$ cat src/rtl/resolver_pkg.sv
// Shared types and sizing helpers for the carry-save resolver.
package resolver_pkg;

    localparam int GUARD_BITS = 2;

    typedef enum logic [1:0] {
        ST_ACC = 2'd0,
        ST_RES = 2'd1,
        ST_OUT = 2'd2
    } state_t;

    function automatic int num_chunks(input int width, input int chunk);
        return (width + chunk - 1) / chunk;
    endfunction

endpackage

$ cat src/rtl/compressor_4_2_n_bit.sv
// Bit-parallel 4:2 compressor; outputs are kept mod 2^INPUT_WIDTH (top column carries dropped).
module compressor_4_2_n_bit #(
    parameter int INPUT_WIDTH = 8,
    parameter bit SHIFT_CARRY = 1'b1
) (
    input  logic [INPUT_WIDTH-1:0] a_i,
    input  logic [INPUT_WIDTH-1:0] b_i,
    input  logic [INPUT_WIDTH-1:0] c_i,
    input  logic [INPUT_WIDTH-1:0] d_i,
    output logic [INPUT_WIDTH-1:0] sum_o,
    output logic [INPUT_WIDTH-1:0] carry_o
);
    logic [INPUT_WIDTH-1:0] s1;
    logic [INPUT_WIDTH-1:0] cin;
    logic [INPUT_WIDTH-2:0] maj1;

    assign s1    = a_i ^ b_i ^ c_i;
    assign maj1  = (a_i[INPUT_WIDTH-2:0] & b_i[INPUT_WIDTH-2:0])
                 | (a_i[INPUT_WIDTH-2:0] & c_i[INPUT_WIDTH-2:0])
                 | (b_i[INPUT_WIDTH-2:0] & c_i[INPUT_WIDTH-2:0]);
    // First-level carries move one column up as the second adder's carry-in.
    assign cin   = {maj1, 1'b0};
    assign sum_o = s1 ^ d_i ^ cin;

    if (SHIFT_CARRY) begin : g_shift
        logic [INPUT_WIDTH-2:0] cmaj;
        assign cmaj    = (s1[INPUT_WIDTH-2:0] & d_i[INPUT_WIDTH-2:0])
                       | (s1[INPUT_WIDTH-2:0] & cin[INPUT_WIDTH-2:0])
                       | (d_i[INPUT_WIDTH-2:0] & cin[INPUT_WIDTH-2:0]);
        assign carry_o = {cmaj, 1'b0};
    end else begin : g_noshift
        assign carry_o = (s1 & d_i) | (s1 & cin) | (d_i & cin);
    end

endmodule

$ cat src/rtl/carry_save_resolver.sv
// Carry-save group accumulator with chunked carry-propagate resolve.
// Optional saturation of the result to ACC_SIZE bits: define RESOLVER_SAT_EN.
module carry_save_resolver
    import resolver_pkg::*;
#(
    parameter int IN_SIZE  = 24,
    parameter int ACC_SIZE = 32,
    parameter int CHUNK    = 8
) (
    input  logic                clk_i,
    input  logic                rst_i,
    input  logic [IN_SIZE-1:0]  sum_i,
    input  logic [IN_SIZE-1:0]  carry_i,
    input  logic                last_i,
    input  logic                valid_i,
    output logic                ready_o,
    output logic [ACC_SIZE-1:0] result_o,
    output logic                sat_o,
    output logic                valid_o,
    input  logic                ready_i
);
    localparam int W  = ACC_SIZE + GUARD_BITS;
    localparam int N  = num_chunks(W, CHUNK);
    localparam int CW = $clog2(N + 1);

    state_t                state_q, state_d;
    logic [W-1:0]          acc_s_q, acc_s_d;
    logic [W-1:0]          acc_c_q, acc_c_d;
    logic [CW-1:0]         cnt_q, cnt_d;
    logic                  cy_q, cy_d;
    logic [W-1:0]          res_w_q, res_w_d;
    logic [ACC_SIZE-1:0]   result_q, result_d;

    logic [W-1:0]          sum_ext, carry_ext, cmp_s, cmp_c;
    logic [CHUNK:0]        slice_sum;
    logic [W-1:0]          slice_hit, slice_bit;

    assign sum_ext   = {{(W-IN_SIZE){sum_i[IN_SIZE-1]}}, sum_i};
    assign carry_ext = {{(W-IN_SIZE){carry_i[IN_SIZE-1]}}, carry_i};

    compressor_4_2_n_bit #(
        .INPUT_WIDTH (W),
        .SHIFT_CARRY (1'b1)
    ) u_cmp (
        .a_i     (acc_s_q),
        .b_i     (acc_c_q),
        .c_i     (sum_ext),
        .d_i     (carry_ext),
        .sum_o   (cmp_s),
        .carry_o (cmp_c)
    );

    // Accumulators shift right one chunk per resolve cycle, so the active slice is always the low chunk.
    assign slice_sum = {1'b0, acc_s_q[CHUNK-1:0]} + {1'b0, acc_c_q[CHUNK-1:0]}
                     + {{CHUNK{1'b0}}, cy_q};

    for (genvar j = 0; j < W; j++) begin : g_bit
        assign slice_hit[j] = (cnt_q == CW'(j / CHUNK));
        assign slice_bit[j] = slice_sum[j % CHUNK];
    end

`ifdef RESOLVER_SAT_EN
    logic sat_q, sat_d;
    logic [W-ACC_SIZE:0] hi_bits;
    assign hi_bits = res_w_d[W-1:ACC_SIZE-1];
    assign sat_o   = sat_q;
`else
    assign sat_o   = 1'b0;
`endif

    always_comb begin
        state_d  = state_q;
        acc_s_d  = acc_s_q;
        acc_c_d  = acc_c_q;
        cnt_d    = cnt_q;
        cy_d     = cy_q;
        res_w_d  = res_w_q;
        result_d = result_q;
`ifdef RESOLVER_SAT_EN
        sat_d    = sat_q;
`endif
        case (state_q)
            ST_ACC: begin
                if (valid_i) begin
                    acc_s_d = cmp_s;
                    acc_c_d = cmp_c;
                    if (last_i) state_d = ST_RES;
                end
            end
            ST_RES: begin
                acc_s_d = acc_s_q >> CHUNK;
                acc_c_d = acc_c_q >> CHUNK;
                cy_d    = slice_sum[CHUNK];
                cnt_d   = cnt_q + 1'b1;
                res_w_d = (res_w_q & ~slice_hit) | (slice_bit & slice_hit);
                if (cnt_q == CW'(N - 1)) begin
                    state_d  = ST_OUT;
`ifdef RESOLVER_SAT_EN
                    // Guard bits plus ACC sign bit must agree, otherwise the value is out of range.
                    if ((&hi_bits) || !(|hi_bits)) begin
                        sat_d    = 1'b0;
                        result_d = res_w_d[ACC_SIZE-1:0];
                    end else begin
                        sat_d    = 1'b1;
                        result_d = res_w_d[W-1] ? {1'b1, {(ACC_SIZE-1){1'b0}}}
                                                : {1'b0, {(ACC_SIZE-1){1'b1}}};
                    end
`else
                    result_d = res_w_d[ACC_SIZE-1:0];
`endif
                end
            end
            ST_OUT: begin
                if (ready_i) begin
                    state_d = ST_ACC;
                    acc_s_d = '0;
                    acc_c_d = '0;
                    cnt_d   = '0;
                    cy_d    = 1'b0;
                end
            end
            default: state_d = ST_ACC;
        endcase
    end

    always_ff @(posedge clk_i or posedge rst_i) begin
        if (rst_i) begin
            state_q  <= ST_ACC;
            acc_s_q  <= '0;
            acc_c_q  <= '0;
            cnt_q    <= '0;
            cy_q     <= 1'b0;
            res_w_q  <= '0;
            result_q <= '0;
`ifdef RESOLVER_SAT_EN
            sat_q    <= 1'b0;
`endif
        end else begin
            state_q  <= state_d;
            acc_s_q  <= acc_s_d;
            acc_c_q  <= acc_c_d;
            cnt_q    <= cnt_d;
            cy_q     <= cy_d;
            res_w_q  <= res_w_d;
            result_q <= result_d;
`ifdef RESOLVER_SAT_EN
            sat_q    <= sat_d;
`endif
        end
    end

    assign ready_o  = (state_q == ST_ACC);
    assign valid_o  = (state_q == ST_OUT);
    assign result_o = result_q;

endmodule

$ cat config.mk
export PLATFORM = ihp-sg13g2
export DESIGN_NAME = carry_save_resolver
export DESIGN_NICKNAME = d
export VERILOG_FILES = /design/src/rtl/resolver_pkg.sv /design/src/rtl/compressor_4_2_n_bit.sv /design/src/rtl/carry_save_resolver.sv
export SDC_FILE = /design/constraint.sdc
export NUM_CORES = 1
export LEC_CHECK = 0
export ABC_CLOCK_PERIOD_IN_PS = 4800
export BUFFER_PORTS_ARGS = -buffer_cell sg13g2_buf_2
export CAP_MARGIN = 20
export CELL_PAD_IN_SITES_DETAIL_PLACEMENT = 1
export CELL_PAD_IN_SITES_GLOBAL_PLACEMENT = 2
export CORE_MARGIN = 20
export CORE_UTILIZATION = 43
export CTS_CLUSTER_SIZE = 4
export DETAILED_ROUTE_END_ITERATION = 8
export PLACE_DENSITY_LB_ADDON = 0.3
export RECOVER_POWER = 100
export SLEW_MARGIN = 20
export SYNTH_ARGS = -nofsm -noshare
export SYNTH_HDL_FRONTEND = slang
export SYNTH_SLANG_ARGS = --single-unit
$ cat constraint.sdc
create_clock -name clk_i -period 4.8 [get_ports clk_i]
set_input_delay 0.96 -clock clk_i [delete_from_list [all_inputs] [get_ports clk_i]]
set_output_delay 0.96 -clock clk_i [all_outputs]
set_load 0.01 [all_outputs]
After elaboration in Yosys (flattened, before gate mapping)

Index checks and enable logic that the tools add are counted.

Reduce and logical (&&, ||, !) cells: 8
Bitwise gates (word level): 18
Eq/ne operators: 10
Add/sub/neg operators: 3
Multiplexer cells: 14

Operators with widths:

| kind                | count |
|---|---|
| $pmux 34 s3         | 2 |
| $and 33x33->33      | 6 |
| $xor 34x34->34      | 4 |
| $or 33x33->33       | 4 |
| $mux 34             | 3 |
| $and 34x34->34      | 2 |
| $not 34->34         | 1 |
| $or 34x34->34       | 1 |
| $add 8x8->9         | 1 |
| $add 9x1->9         | 1 |
| $mux 2              | 4 |
| $eq 3x2->1 const B  | 2 |
| $ne 2x2->1 const B  | 3 |
| $pmux 2 s3          | 1 |
| $pmux 3 s2          | 1 |
| $reduce_and 2->1    | 2 |
| $reduce_and 4->1    | 1 |
| $add 3x1->3 const B | 1 |
| $eq 3x1->1 const B  | 1 |
| $eq 3x3->1 const B  | 1 |
| $logic_not 3->1     | 1 |
| $mux 3              | 1 |
| $reduce_and 3->1    | 1 |
| $reduce_bool 3->1   | 1 |
| other kinds (7)     | 7 |

Output and inout port bits: 35
Input bits: 53
Logic and storage cells: 60
Register bits: 140

Logic depth before layout (Yosys ltp)

Gate-level depths: netlist of run 1.

Word-level depth: 8
Depth in mapped cells: 9
Gate-level depth less buffers: 6

Hierarchy

A second synthesis of run 1 with hierarchy kept.

Cell total of the unflattened synthesis: 1106
Area total of the unflattened synthesis: 16424.8 um^2

By module, submodules not included:

| module               | area an instance (um^2) | times used | cells each |
|---|---|---|---|
| carry_save_resolver  | 12910.3                 | 1          | 774 |
| compressor_4_2_n_bit | 3514.5                  | 1          | 332 |

Worst setup path after synthesis of run 1

No wires, ideal clock.

Kind: input to register
Start: in valid_i
End: reg acc_s_q[14]
Buffers on the path: 4
Required time: 4.677 ns
Path slack: 3.042 ns
Arrival time: 1.635 ns
Library setup time: 0.123 ns
Stages on the path: 7
Cells stage by stage: buf_1 -> o21ai_1 -> and2_1 -> buf_4 -> buf_4 -> buf_2 -> o21ai_1

Longest elaborated chain between the ends: 2

RTL lines:

| element                    | RTL line                   | RTL |
|---|---|---|
| start: declaration         | carry_save_resolver.sv:15  | `input logic valid_i,` |
| $ne 2x2->1 (no line)       | -                          |  |
| $reduce_and 3->1 (no line) | -                          |  |
| end signal: assignment     | carry_save_resolver.sv:140 | `acc_s_q <= acc_s_d;` |
| end: declaration           | carry_save_resolver.sv:27  | `logic [W-1:0] acc_s_q, acc_s_d;` |

Every way passes these cells.
A chain may end at the register's enable or synchronous reset.

Final worst setup path of run 1

Start: in ready_i
End: reg acc_c_q[12]

Longest elaborated chain between the ends: 2

RTL lines:

| element                    | RTL line                   | RTL |
|---|---|---|
| start: declaration         | carry_save_resolver.sv:20  | `input logic ready_i` |
| $ne 2x1->1 (no line)       | -                          |  |
| $reduce_and 3->1 (no line) | -                          |  |
| end signal: assignment     | carry_save_resolver.sv:130 | `acc_c_q <= '0;` |
| end signal: assignment     | carry_save_resolver.sv:141 | `acc_c_q <= acc_c_d;` |
| end: declaration           | carry_save_resolver.sv:28  | `logic [W-1:0] acc_c_q, acc_c_d;` |

Every way passes these cells.

==> flow_summary.json, run 1 <==
{
  "drv_fanout": 1,
  "final_area_mm2": 0.0180,
  "critPathMaxStageDelay_ns": 0.20,
  "ctsHoldBuffers": 0,
  "path_cells": "buf_1, nand2_1, nand2b_1, and2_1, buf_1, buf_1, buf_1, buf_1, a22oi_1, o21ai_1",
  "grt_max_degree": 17,
  "ys_seq_area_frac": 0.420,
  "rr_startpoint": "state_q[0]",
  "synth_top_area_cell": "dfrbpq_1",
  "p_sw_frac": 0.335,
  "wl_mm": 35.8,
  "yosys-top-cells-area": "dfrbpq_1 (42%), xnor2_1 (7.9%), o21ai_1 (7.8%), nand2_1 (5.6%), a21oi_1 (4.6%)",
  "p_int_mw": 4.12,
  "finalHoldViolCount": 0,
  "dp.cells": 1132,
  "reg2reg_to": "acc_c_q[12]",
  "r2r_setup_slack_ns": 2.90,
  "clkTransAtPathRegs_ns": 0.02,
  "cts_setup_buffers": 0,
  "crit_slowest_cell": "and2_1",
  "cts_tree": "built",
  "reg2reg_depth": 10,
  "cts_sinks": 138,
  "finClkSkew_ns": 0.00753,
  "hp-start": "result_o[12]",
  "cpMostUsedCell": "buf_1",
  "critPathArrivalTime_ns": 2.45,
  "drt_iter0_drc": 368,
  "synthFlopType": "dfrbpq_1",
  "p_leak_nw": 1150,
  "vdd_drop_max_mv": 4.67,
  "cp_max_fo": 8,
  "postCtsResizedCells": 0,
  "syn_area_per_cell_um2": 15.1,
  "crit_type": "input port to register",
  "ys_warn_count": 1,
  "status": "finished with violations",
  "ios": 88,
  "cts.htree.levels": 5,
  "crit_buf_inv": 5,
  "finalCritPeriodShare": 0.462,
  "die_y_um": 233,
  "synth-seq-cells": 138,
  "rows": 50,
  "min_period_ns": 2.22,
  "pre_cts_ws_ns": 2.30,
  "firstDrtPassIters": 4,
  "fillCellCount": 2546,
  "pwr_density_cell_mw_per_mm2": 345,
  "finalMaxSlewViolations": 0,
  "cts_buffers": 49,
  "first_global_vias": 8118,
  "tightest_slew_ns": 0.444,
  "synthCells": 1063,
  "dp_hpwl_mm": 28.1,
  "area_growth_pct": 11.7,
  "grt_pass1_wl_mm": 55.9,
  "endpoint_kind": "register",
  "drv_cap": 0,
  "grt_usage": 0.0873,
  "antenna_found_initial": 0,
  "yosysMostFrequentCell": "o21ai_1",
  "io_buffers": 86,
  "postPlaceCellArea_mm2": 0.0165,
  "clk_path_buf_depth": 3,
  "final-setup-viol-count": 0,
  "hold_depth": 2,
  "die_x_um": 233,
  "violations": "max-fanout violations",
  "insertion_delay_ns": 0.37,
  "rsz0062_at_grt": "false",
  "routedWlPerCell_um": 30.1,
  "viasPerCell": 6.45,
  "fin_cells": 1191,
  "seqPwrFrac": 0.423,
  "yosys-top-cells-count": "o21ai_1 (139), dfrbpq_1 (138), nand2_1 (124), xnor2_1 (87), a21oi_1 (81)",
  "combPwrFrac": 0.348,
  "gp_congestion": 0.507,
  "hold_ws_ns": 0.280,
  "ant_nets": 0,
  "route.vias.total": 7681,
  "synth_top_area_frac": 0.420,
  "max_freq_ghz": 0.451,
  "syn_nets": 1116,
  "power.switching_mw": 2.07,
  "worst_slack_ns": 2.58,
  "core_mm2": 0.0365,
  "synth.distinct_cells": 36,
  "nWellTaps": 0,
  "relSlewSlack": 0.823,
  "dieArea_mm2": 0.0545,
  "n_antenna_cell": 0,
  "synth_area_mm2": 0.0161,
  "critPathRequiredTime_ns": 5.04,
  "path_delay_family": "buffers and inverters",
  "final_nets": 1236,
  "initial_core_util": 0.441,
  "cts_root_buf": "buf_8",
  "final.setup.tns_ns": 0,
  "drive_gt1_frac": 0.0856,
  "power_frac_clock": 0.229,
  "cp-start-kind": "input port",
  "hold_end": "result_o[12]",
  "hold_path_class": "register to register",
  "path_depth": 10,
  "route.detailed.drc": 0,
  "gr-total-overflow": 0
}
-- cell families (layout without fill, tap and decap cells) --
kind of cell           after synthesis  after routing  synth area share
XOR/XNOR                           111            111             0.100
AND/OR/NAND/NOR                    341            341             0.183
multiplexers                        24             24            0.0272
buffers and inverters              135            263            0.0732
flip-flops                         138            138             0.420
AO/OA/AOI/OAI                      313            313             0.196
other                                1              1          0.000451
-- power by group through the flow --
stage	sequential, mW	combinational (mW)	clock (mW)
floorplan	2.44	1.80	0
global placement	2.63	2.13	0
detailed placement	2.64	2.18	0
CTS	2.63	2.20	1.43
global route	2.68	2.42	1.49
finish	2.62	2.15	1.42
-- worst reg2reg max path, stage by stage, from the launching register on --
cell and delay, ns:
dfrbpq_1 0.17, buf_1 0.20, inv_2 0.15, nand2b_1 0.10
and2_1 0.20, buf_1 0.20, buf_1 0.19, buf_1 0.20
buf_1 0.20, a22oi_1 0.11, o21ai_1 0.05
-- worst max-delay path by stage --
stage	startpoint	end	slack (ns)
final	ready_i	acc_c_q[12]	2.58
after global routing	ready_i	acc_c_q[10]	2.45
after CTS	state_q[1]	ready_o	2.63
after detailed placement	ready_i	acc_c_q[12]	2.30
after global placement	ready_i	acc_c_q[12]	2.35
after floorplan	rst_i	acc_c_q[0]	1.28
-- placed cells by master, fill, tap and decap left out, types with 33 or more instances in the layout --
cell type and n:
buf_1 116, a22oi_1 45, nand2_1 126, inv_1 46, nor2_1 76, a21oi_1 81
buf_2 51, xnor2_1 87, o21ai_1 139, dfrbpq_1 138, buf_8 33
-- flip-flops by register name (all words and copies together) (netlist names) --
register	cells
acc_c_q	34
acc_s_q	34
cnt_q	3
cy_q	1
res_w_q	32
result_o	32
state_q	2
-- final cells by class --
type / instances / area [µm²] / area share
inverter: 37 / 203 / 0.0113
multi-input combinational: 789 / 8120 / 0.452
sequential: 138 / 6760 / 0.377
clock buffer: 49 / 1500 / 0.0838
clock inverter: 10 / 54.4 / 0.00303
tie: 1 / 7.26 / 0.000404
timing repair buffer: 167 / 1300 / 0.0727
-- per-stage QoR --
stage	util	total power, mW
global route	0.492	6.58
detailed placement	0.452	4.82
floorplan	-	4.25
global placement	0.452	4.77
finish	0.492	6.19
CTS	0.494	6.26
-- routing by layer --
metal / up-vias / track usage / wire [µm]
Metal5: - / 0 / 0
Metal4: 0 / 0.00120 / 639
Metal3: 84 / 0.130 / 14800
Metal2: 3557 / 0.230 / 20400
Metal1: 4040 / - / -
Power figures use the tool's default switching activity.
==> run 2: changes to the inputs <==
--- a/config.mk
+++ b/config.mk
@@ -5,13 +5,13 @@
 export SDC_FILE = /design/constraint.sdc
 export NUM_CORES = 1
 export LEC_CHECK = 0
-export ABC_CLOCK_PERIOD_IN_PS = 4800
+export ABC_CLOCK_PERIOD_IN_PS = 2000
 export BUFFER_PORTS_ARGS = -buffer_cell sg13g2_buf_2
 export CAP_MARGIN = 20
 export CELL_PAD_IN_SITES_DETAIL_PLACEMENT = 1
 export CELL_PAD_IN_SITES_GLOBAL_PLACEMENT = 2
 export CORE_MARGIN = 20
-export CORE_UTILIZATION = 43
+export CORE_UTILIZATION = 36
 export CTS_CLUSTER_SIZE = 4
 export DETAILED_ROUTE_END_ITERATION = 8
 export PLACE_DENSITY_LB_ADDON = 0.3
==> constraint.sdc (replaced) <==
create_clock -name clk_i -period 2 [get_ports clk_i]
set_input_delay 0.4 -clock clk_i [delete_from_list [all_inputs] [get_ports clk_i]]
set_output_delay 0.4 -clock clk_i [all_outputs]
set_load 0.01 [all_outputs]
==> run 2 against run 1 <==
Compared with the run above:
- the flow still finishes with violations (max-fanout violations)
- die area up 16%
- clock power up 140%
- critical path depth down 1
- sequential power up 140%
- final cell count up 1.4%
- largest cell class unchanged
==> flow_summary.json, run 2 (same netlist as run 1, synthesis figures left out) <==
{
  "status": "finished with violations",
  "violations": "max-fanout violations",
  "critPathArrivalTime_ns": 1.96,
  "first_global_vias": 8332,
  "drive_gt1_frac": 0.0861,
  "grt_pass1_wl_mm": 56.9,
  "gr-total-overflow": 0,
  "cts.htree.levels": 5,
  "final_nets": 1253,
  "ios": 88,
  "route.vias.total": 7793,
  "rows": 55,
  "antenna_found_initial": 0,
  "min_period_ns": 1.72,
  "route.detailed.drc": 0,
  "cts_root_buf": "buf_8",
  "viasPerCell": 6.45,
  "cpMostUsedCell": "buf_1",
  "finalMaxSlewViolations": 0,
  "postCtsResizedCells": 0,
  "final-setup-viol-count": 0,
  "p_int_mw": 9.91,
  "wl_mm": 36.8,
  "crit_slowest_cell": "and2_1",
  "cp_max_fo": 8,
  "path_delay_family": "buffers and inverters",
  "fillCellCount": 3094,
  "combPwrFrac": 0.349,
  "dieArea_mm2": 0.0632,
  "firstDrtPassIters": 6,
  "crit_buf_inv": 5,
  "die_y_um": 251,
  "p_leak_nw": 1600,
  "area_growth_pct": 12.5,
  "path_cells": "buf_1, inv_1, nand2b_1, and2_1, buf_1, buf_1, buf_1, nand2_1, o21ai_1",
  "ant_nets": 0,
  "rr_startpoint": "state_q[0]",
  "cts_setup_buffers": 0,
  "rsz0062_at_grt": "false",
  "cts_sinks": 138,
  "finalHoldViolCount": 0,
  "max_freq_ghz": 0.583,
  "dp.cells": 1149,
  "fin_cells": 1208,
  "initial_core_util": 0.367,
  "dp_hpwl_mm": 29.4,
  "hold_ws_ns": 0.194,
  "core_mm2": 0.0438,
  "p_sw_frac": 0.335,
  "nWellTaps": 0,
  "cts_buffers": 49,
  "final.setup.tns_ns": 0,
  "drt_iter0_drc": 325,
  "final_common_cell": "o21ai_1",
  "seqPwrFrac": 0.421,
  "multi_input_area_mm2": 0.00812,
  "power_frac_clock": 0.230,
  "crit_type": "register to register",
  "hp-start": "ready_i",
  "relSlewSlack": 0.831,
  "power.switching_mw": 4.98,
  "clk_path_buf_depth": 3,
  "drv_fanout": 1,
  "postPlaceCellArea_mm2": 0.0166,
  "routedWlPerCell_um": 30.4,
  "finalCritPeriodShare": 0.858,
  "insertion_delay_ns": 0.37,
  "finClkSkew_ns": 0.00537,
  "ctsHoldBuffers": 0,
  "clkTransAtPathRegs_ns": 0.03,
  "die_x_um": 251,
  "tightest_slew_ns": 0.424,
  "pwr_density_cell_mw_per_mm2": 824,
  "cp-start-kind": "register",
  "endpoint_kind": "register",
  "vdd_drop_max_mv": 13.9,
  "hold_path_class": "input port to register",
  "layout_common_cells": "o21ai_1 (139), dfrbpq_1 (138), buf_1 (131)",
  "cts_tree": "built",
  "reg_top3": "acc_c_q (34), acc_s_q (34)",
  "n_antenna_cell": 0,
  "seq_area_mm2": 0.00676,
  "critPathRequiredTime_ns": 2.24,
  "grt_usage": 0.0781,
  "final_area_mm2": 0.0181,
  "critPathMaxStageDelay_ns": 0.23,
  "drv_cap": 0,
  "cp-startpoint": "state_q[0]",
  "grt_max_degree": 17,
  "gp_congestion": 0.495,
  "io_buffers": 86
}
-- run 2: worst paths after layout --
| kind | cells after the start | slack [ns] | end |
|---|---|---|---|
| setup / recovery | 9 | 0.28 | acc_s_q[10] |
| hold / removal | 2 | 0.19 | state_q[1] |
| setup reg to reg | 9 | 0.28 | acc_s_q[10] |
| hold reg to reg | 2 | 0.28 | result_o[11] |
| max in group asynchronous | 4 | 1.09 | acc_s_q[14] |
| min in group asynchronous | 3 | 0.50 | res_w_q[23] |
-- run 2: power groups by stage --
| stage | combinational [mW] | sequential, mW | clock (mW) |
|---|---|---|---|
| 6_report | 5.20 | 6.27 | 3.42 |
| 5_1_grt | 5.85 | 6.43 | 3.59 |
| 4_1_cts | 5.33 | 6.31 | 3.45 |
| 3_5_place_dp | 5.32 | 6.34 | 0 |
| 3_3_place_gp | 5.23 | 6.32 | 0 |
| 2_1_floorplan | 4.33 | 5.85 | 0 |
-- run 2: per-layer routing --
metal	global-route usage	wire length, µm
Metal2	0.196	20500
Metal3	0.124	16000
Metal4	0.000417	325
Metal5	0	0
-- run 2: worst reg2reg max path, delay by kind of cell, from the launching register on --
family,cells,stage delay (ns)
simple gates,3,0.40
flops,1,0.19
buf+inv,5,0.94
compound gates,1,0.05
-- run 2: area by class of cell --
type                       instances  area share
multi-input combinational        789       0.449
tie                                1    0.000401
timing repair buffer             184      0.0792
clock buffer                      49      0.0832
inverter                          37      0.0111
sequential                       138       0.374
clock inverter                    10     0.00301
-- run 2: through the flow --
step | utilization | total power, mW | worst slack [ns]
2_1_floorplan | - | 10.2 | 0.188
3_3_place_gp | 0.379 | 11.5 | 0.394
3_5_place_dp | 0.379 | 11.7 | 0.354
4_1_cts | 0.415 | 15.1 | 0.338
5_1_grt | 0.413 | 15.9 | 0.136
6_report | 0.413 | 14.9 | 0.285
==> run 3: changes to the inputs <==
--- a/config.mk
+++ b/config.mk
@@ -10,7 +10,7 @@
 export CAP_MARGIN = 20
 export CELL_PAD_IN_SITES_DETAIL_PLACEMENT = 1
 export CELL_PAD_IN_SITES_GLOBAL_PLACEMENT = 2
-export CORE_MARGIN = 20
+export CORE_MARGIN = 25
 export CORE_UTILIZATION = 36
 export CTS_CLUSTER_SIZE = 4
 export DETAILED_ROUTE_END_ITERATION = 8
==> run 3 against run 2 <==
Compared with the run above:
- the flow still finishes with violations (max-fanout violations)
- worst setup slack improved by 0.078 ns
- global-route usage fell by 0.55 points
- clock power barely moved
- fmax increased by 4.7%
- cell area about the same
- clock skew up 0.0049 ns
- sequential share of layout area about the same
- critical path depth unchanged
==> flow_summary.json, run 3 (same netlist as run 1, synthesis figures left out) <==
{
  "status": "finished with violations",
  "violations": "max-fanout violations",
  "initial_core_util": 0.367,
  "fin_cells": 1210,
  "ctsHoldBuffers": 0,
  "rr_startpoint": "state_q[0]",
  "power_mw": 14.9,
  "cts_root_buf": "buf_8",
  "die_x_um": 261,
  "hp-start": "ready_i",
  "reg_top3": "acc_c_q (34), acc_s_q (34)",
  "cts_setup_buffers": 0,
  "clk_path_buf_depth": 3,
  "ant_nets": 0,
  "area_growth_pct": 12.5,
  "n_antenna_cell": 0,
  "viasPerCell": 6.44,
  "finalCritPeriodShare": 0.819,
  "cp_max_fo": 8,
  "drv_cap": 0,
  "layout_common_cells": "o21ai_1 (139), dfrbpq_1 (138), buf_1 (134)",
  "first_global_vias": 8357,
  "drive_gt1_frac": 0.0851,
  "rsz0062_at_grt": "false",
  "cts_sinks": 138,
  "crit_slowest_cell": "and2_1",
  "cp-start-kind": "register",
  "cts_tree": "built",
  "ios": 88,
  "route.detailed.drc": 0,
  "pwr_density_cell_mw_per_mm2": 824,
  "final_nets": 1255,
  "relSlewSlack": 0.832,
  "finClkSkew_ns": 0.0102,
  "max_freq_ghz": 0.611,
  "min_period_ns": 1.64,
  "p_leak_nw": 1600,
  "final-setup-viol-count": 0,
  "drv_fanout": 1,
  "finalMaxSlewViolations": 0,
  "critPathRequiredTime_ns": 2.24,
  "nWellTaps": 0,
  "die_y_um": 261,
  "routedWlPerCell_um": 30.9,
  "cp-startpoint": "state_q[0]",
  "gp_congestion": 0.508,
  "grt_usage": 0.0726,
  "route.vias.total": 7789,
  "insertion_delay_ns": 0.37,
  "crit_type": "register to register",
  "clkTransAtPathRegs_ns": 0.03,
  "rows": 55,
  "grt_pass1_wl_mm": 58.1,
  "endpoint_kind": "register",
  "io_buffers": 86,
  "final_common_cell": "o21ai_1",
  "dieArea_mm2": 0.0683,
  "cts_buffers": 49,
  "postCtsResizedCells": 0,
  "wl_mm": 37.4,
  "finalHoldViolCount": 0,
  "drt_iter0_drc": 372,
  "gr-total-overflow": 0,
  "cpMostUsedCell": "buf_1",
  "dp_hpwl_mm": 29.6,
  "core_mm2": 0.0438,
  "final.setup.tns_ns": 0,
  "dp.cells": 1151,
  "antenna_found_initial": 0,
  "cts.htree.levels": 5,
  "firstDrtPassIters": 4,
  "tightest_slew_ns": 0.422,
  "critPathArrivalTime_ns": 1.87,
  "critPathMaxStageDelay_ns": 0.22,
  "path_cells": "buf_1, inv_1, nand2b_1, and2_1, buf_1, buf_1, buf_1, nand2_1, o21ai_1",
  "grt_max_degree": 17,
  "vdd_drop_max_mv": 13.9,
  "hold_path_class": "input port to register"
}
[run 3: changes by cell type in the layout (fill, tap and decap cells not counted)]
cell   before  now
buf_1     131  134
buf_2      53   52
[run 3: critical path, delay by kind of cell (launching register included)]
kind                   cells  cell delay [ns]
AO/OA/AOI/OAI              1             0.05
buffers and inverters      5             0.90
flip-flops                 1             0.18
AND/OR/NAND/NOR            3             0.38
[run 3: layer usage]
layer	up-vias	track usage	wire length, µm
Metal5	-	0	0
Metal4	0	0.000692	618
Metal3	94	0.112	16200
Metal2	3613	0.185	20500
Metal1	4082	-	-
[run 3: path summary, 6_finish.rpt]
check                           slack, ns      endpoint  cells past startpoint
worst max-delay path                 0.36   acc_s_q[12]                      9
worst min-delay path                 0.21    state_q[1]                      2
worst max register to register       0.36   acc_s_q[12]                      9
worst min register to register       0.28    res_w_q[3]                      2
max in group asynchronous            0.90  result_o[26]                      5
min in group asynchronous            0.39   res_w_q[25]                      2
[run 3: cell type report]
cell class,instances,area (µm²)
timing repair buffer,186,1440
sequential,138,6760
multi-input combinational,789,8120
inverter,37,201
fill,3059,25700
tie,1,7.26
clock buffer,49,1500
clock inverter,10,54.4
[run 3: stage by stage]
stage,instance area [µm²],hold slack (ns),utilization,setup slack (ns)
after global routing,18100,0.190,0.413,0.169
after global placement,16600,0.272,0.380,0.442
after floorplan,16100,0.262,-,0.188
final,18100,0.206,0.413,0.362
after detailed placement,16600,0.277,0.380,0.384
after CTS,18200,0.194,0.415,0.446
[run 3: power by group]
part / total (mW) / switching [mW] / internal (mW)
registers: 6.27 / 0.825 / 5.44
logic: 5.22 / 3.13 / 2.09
clock network: 3.42 / 1.04 / 2.38
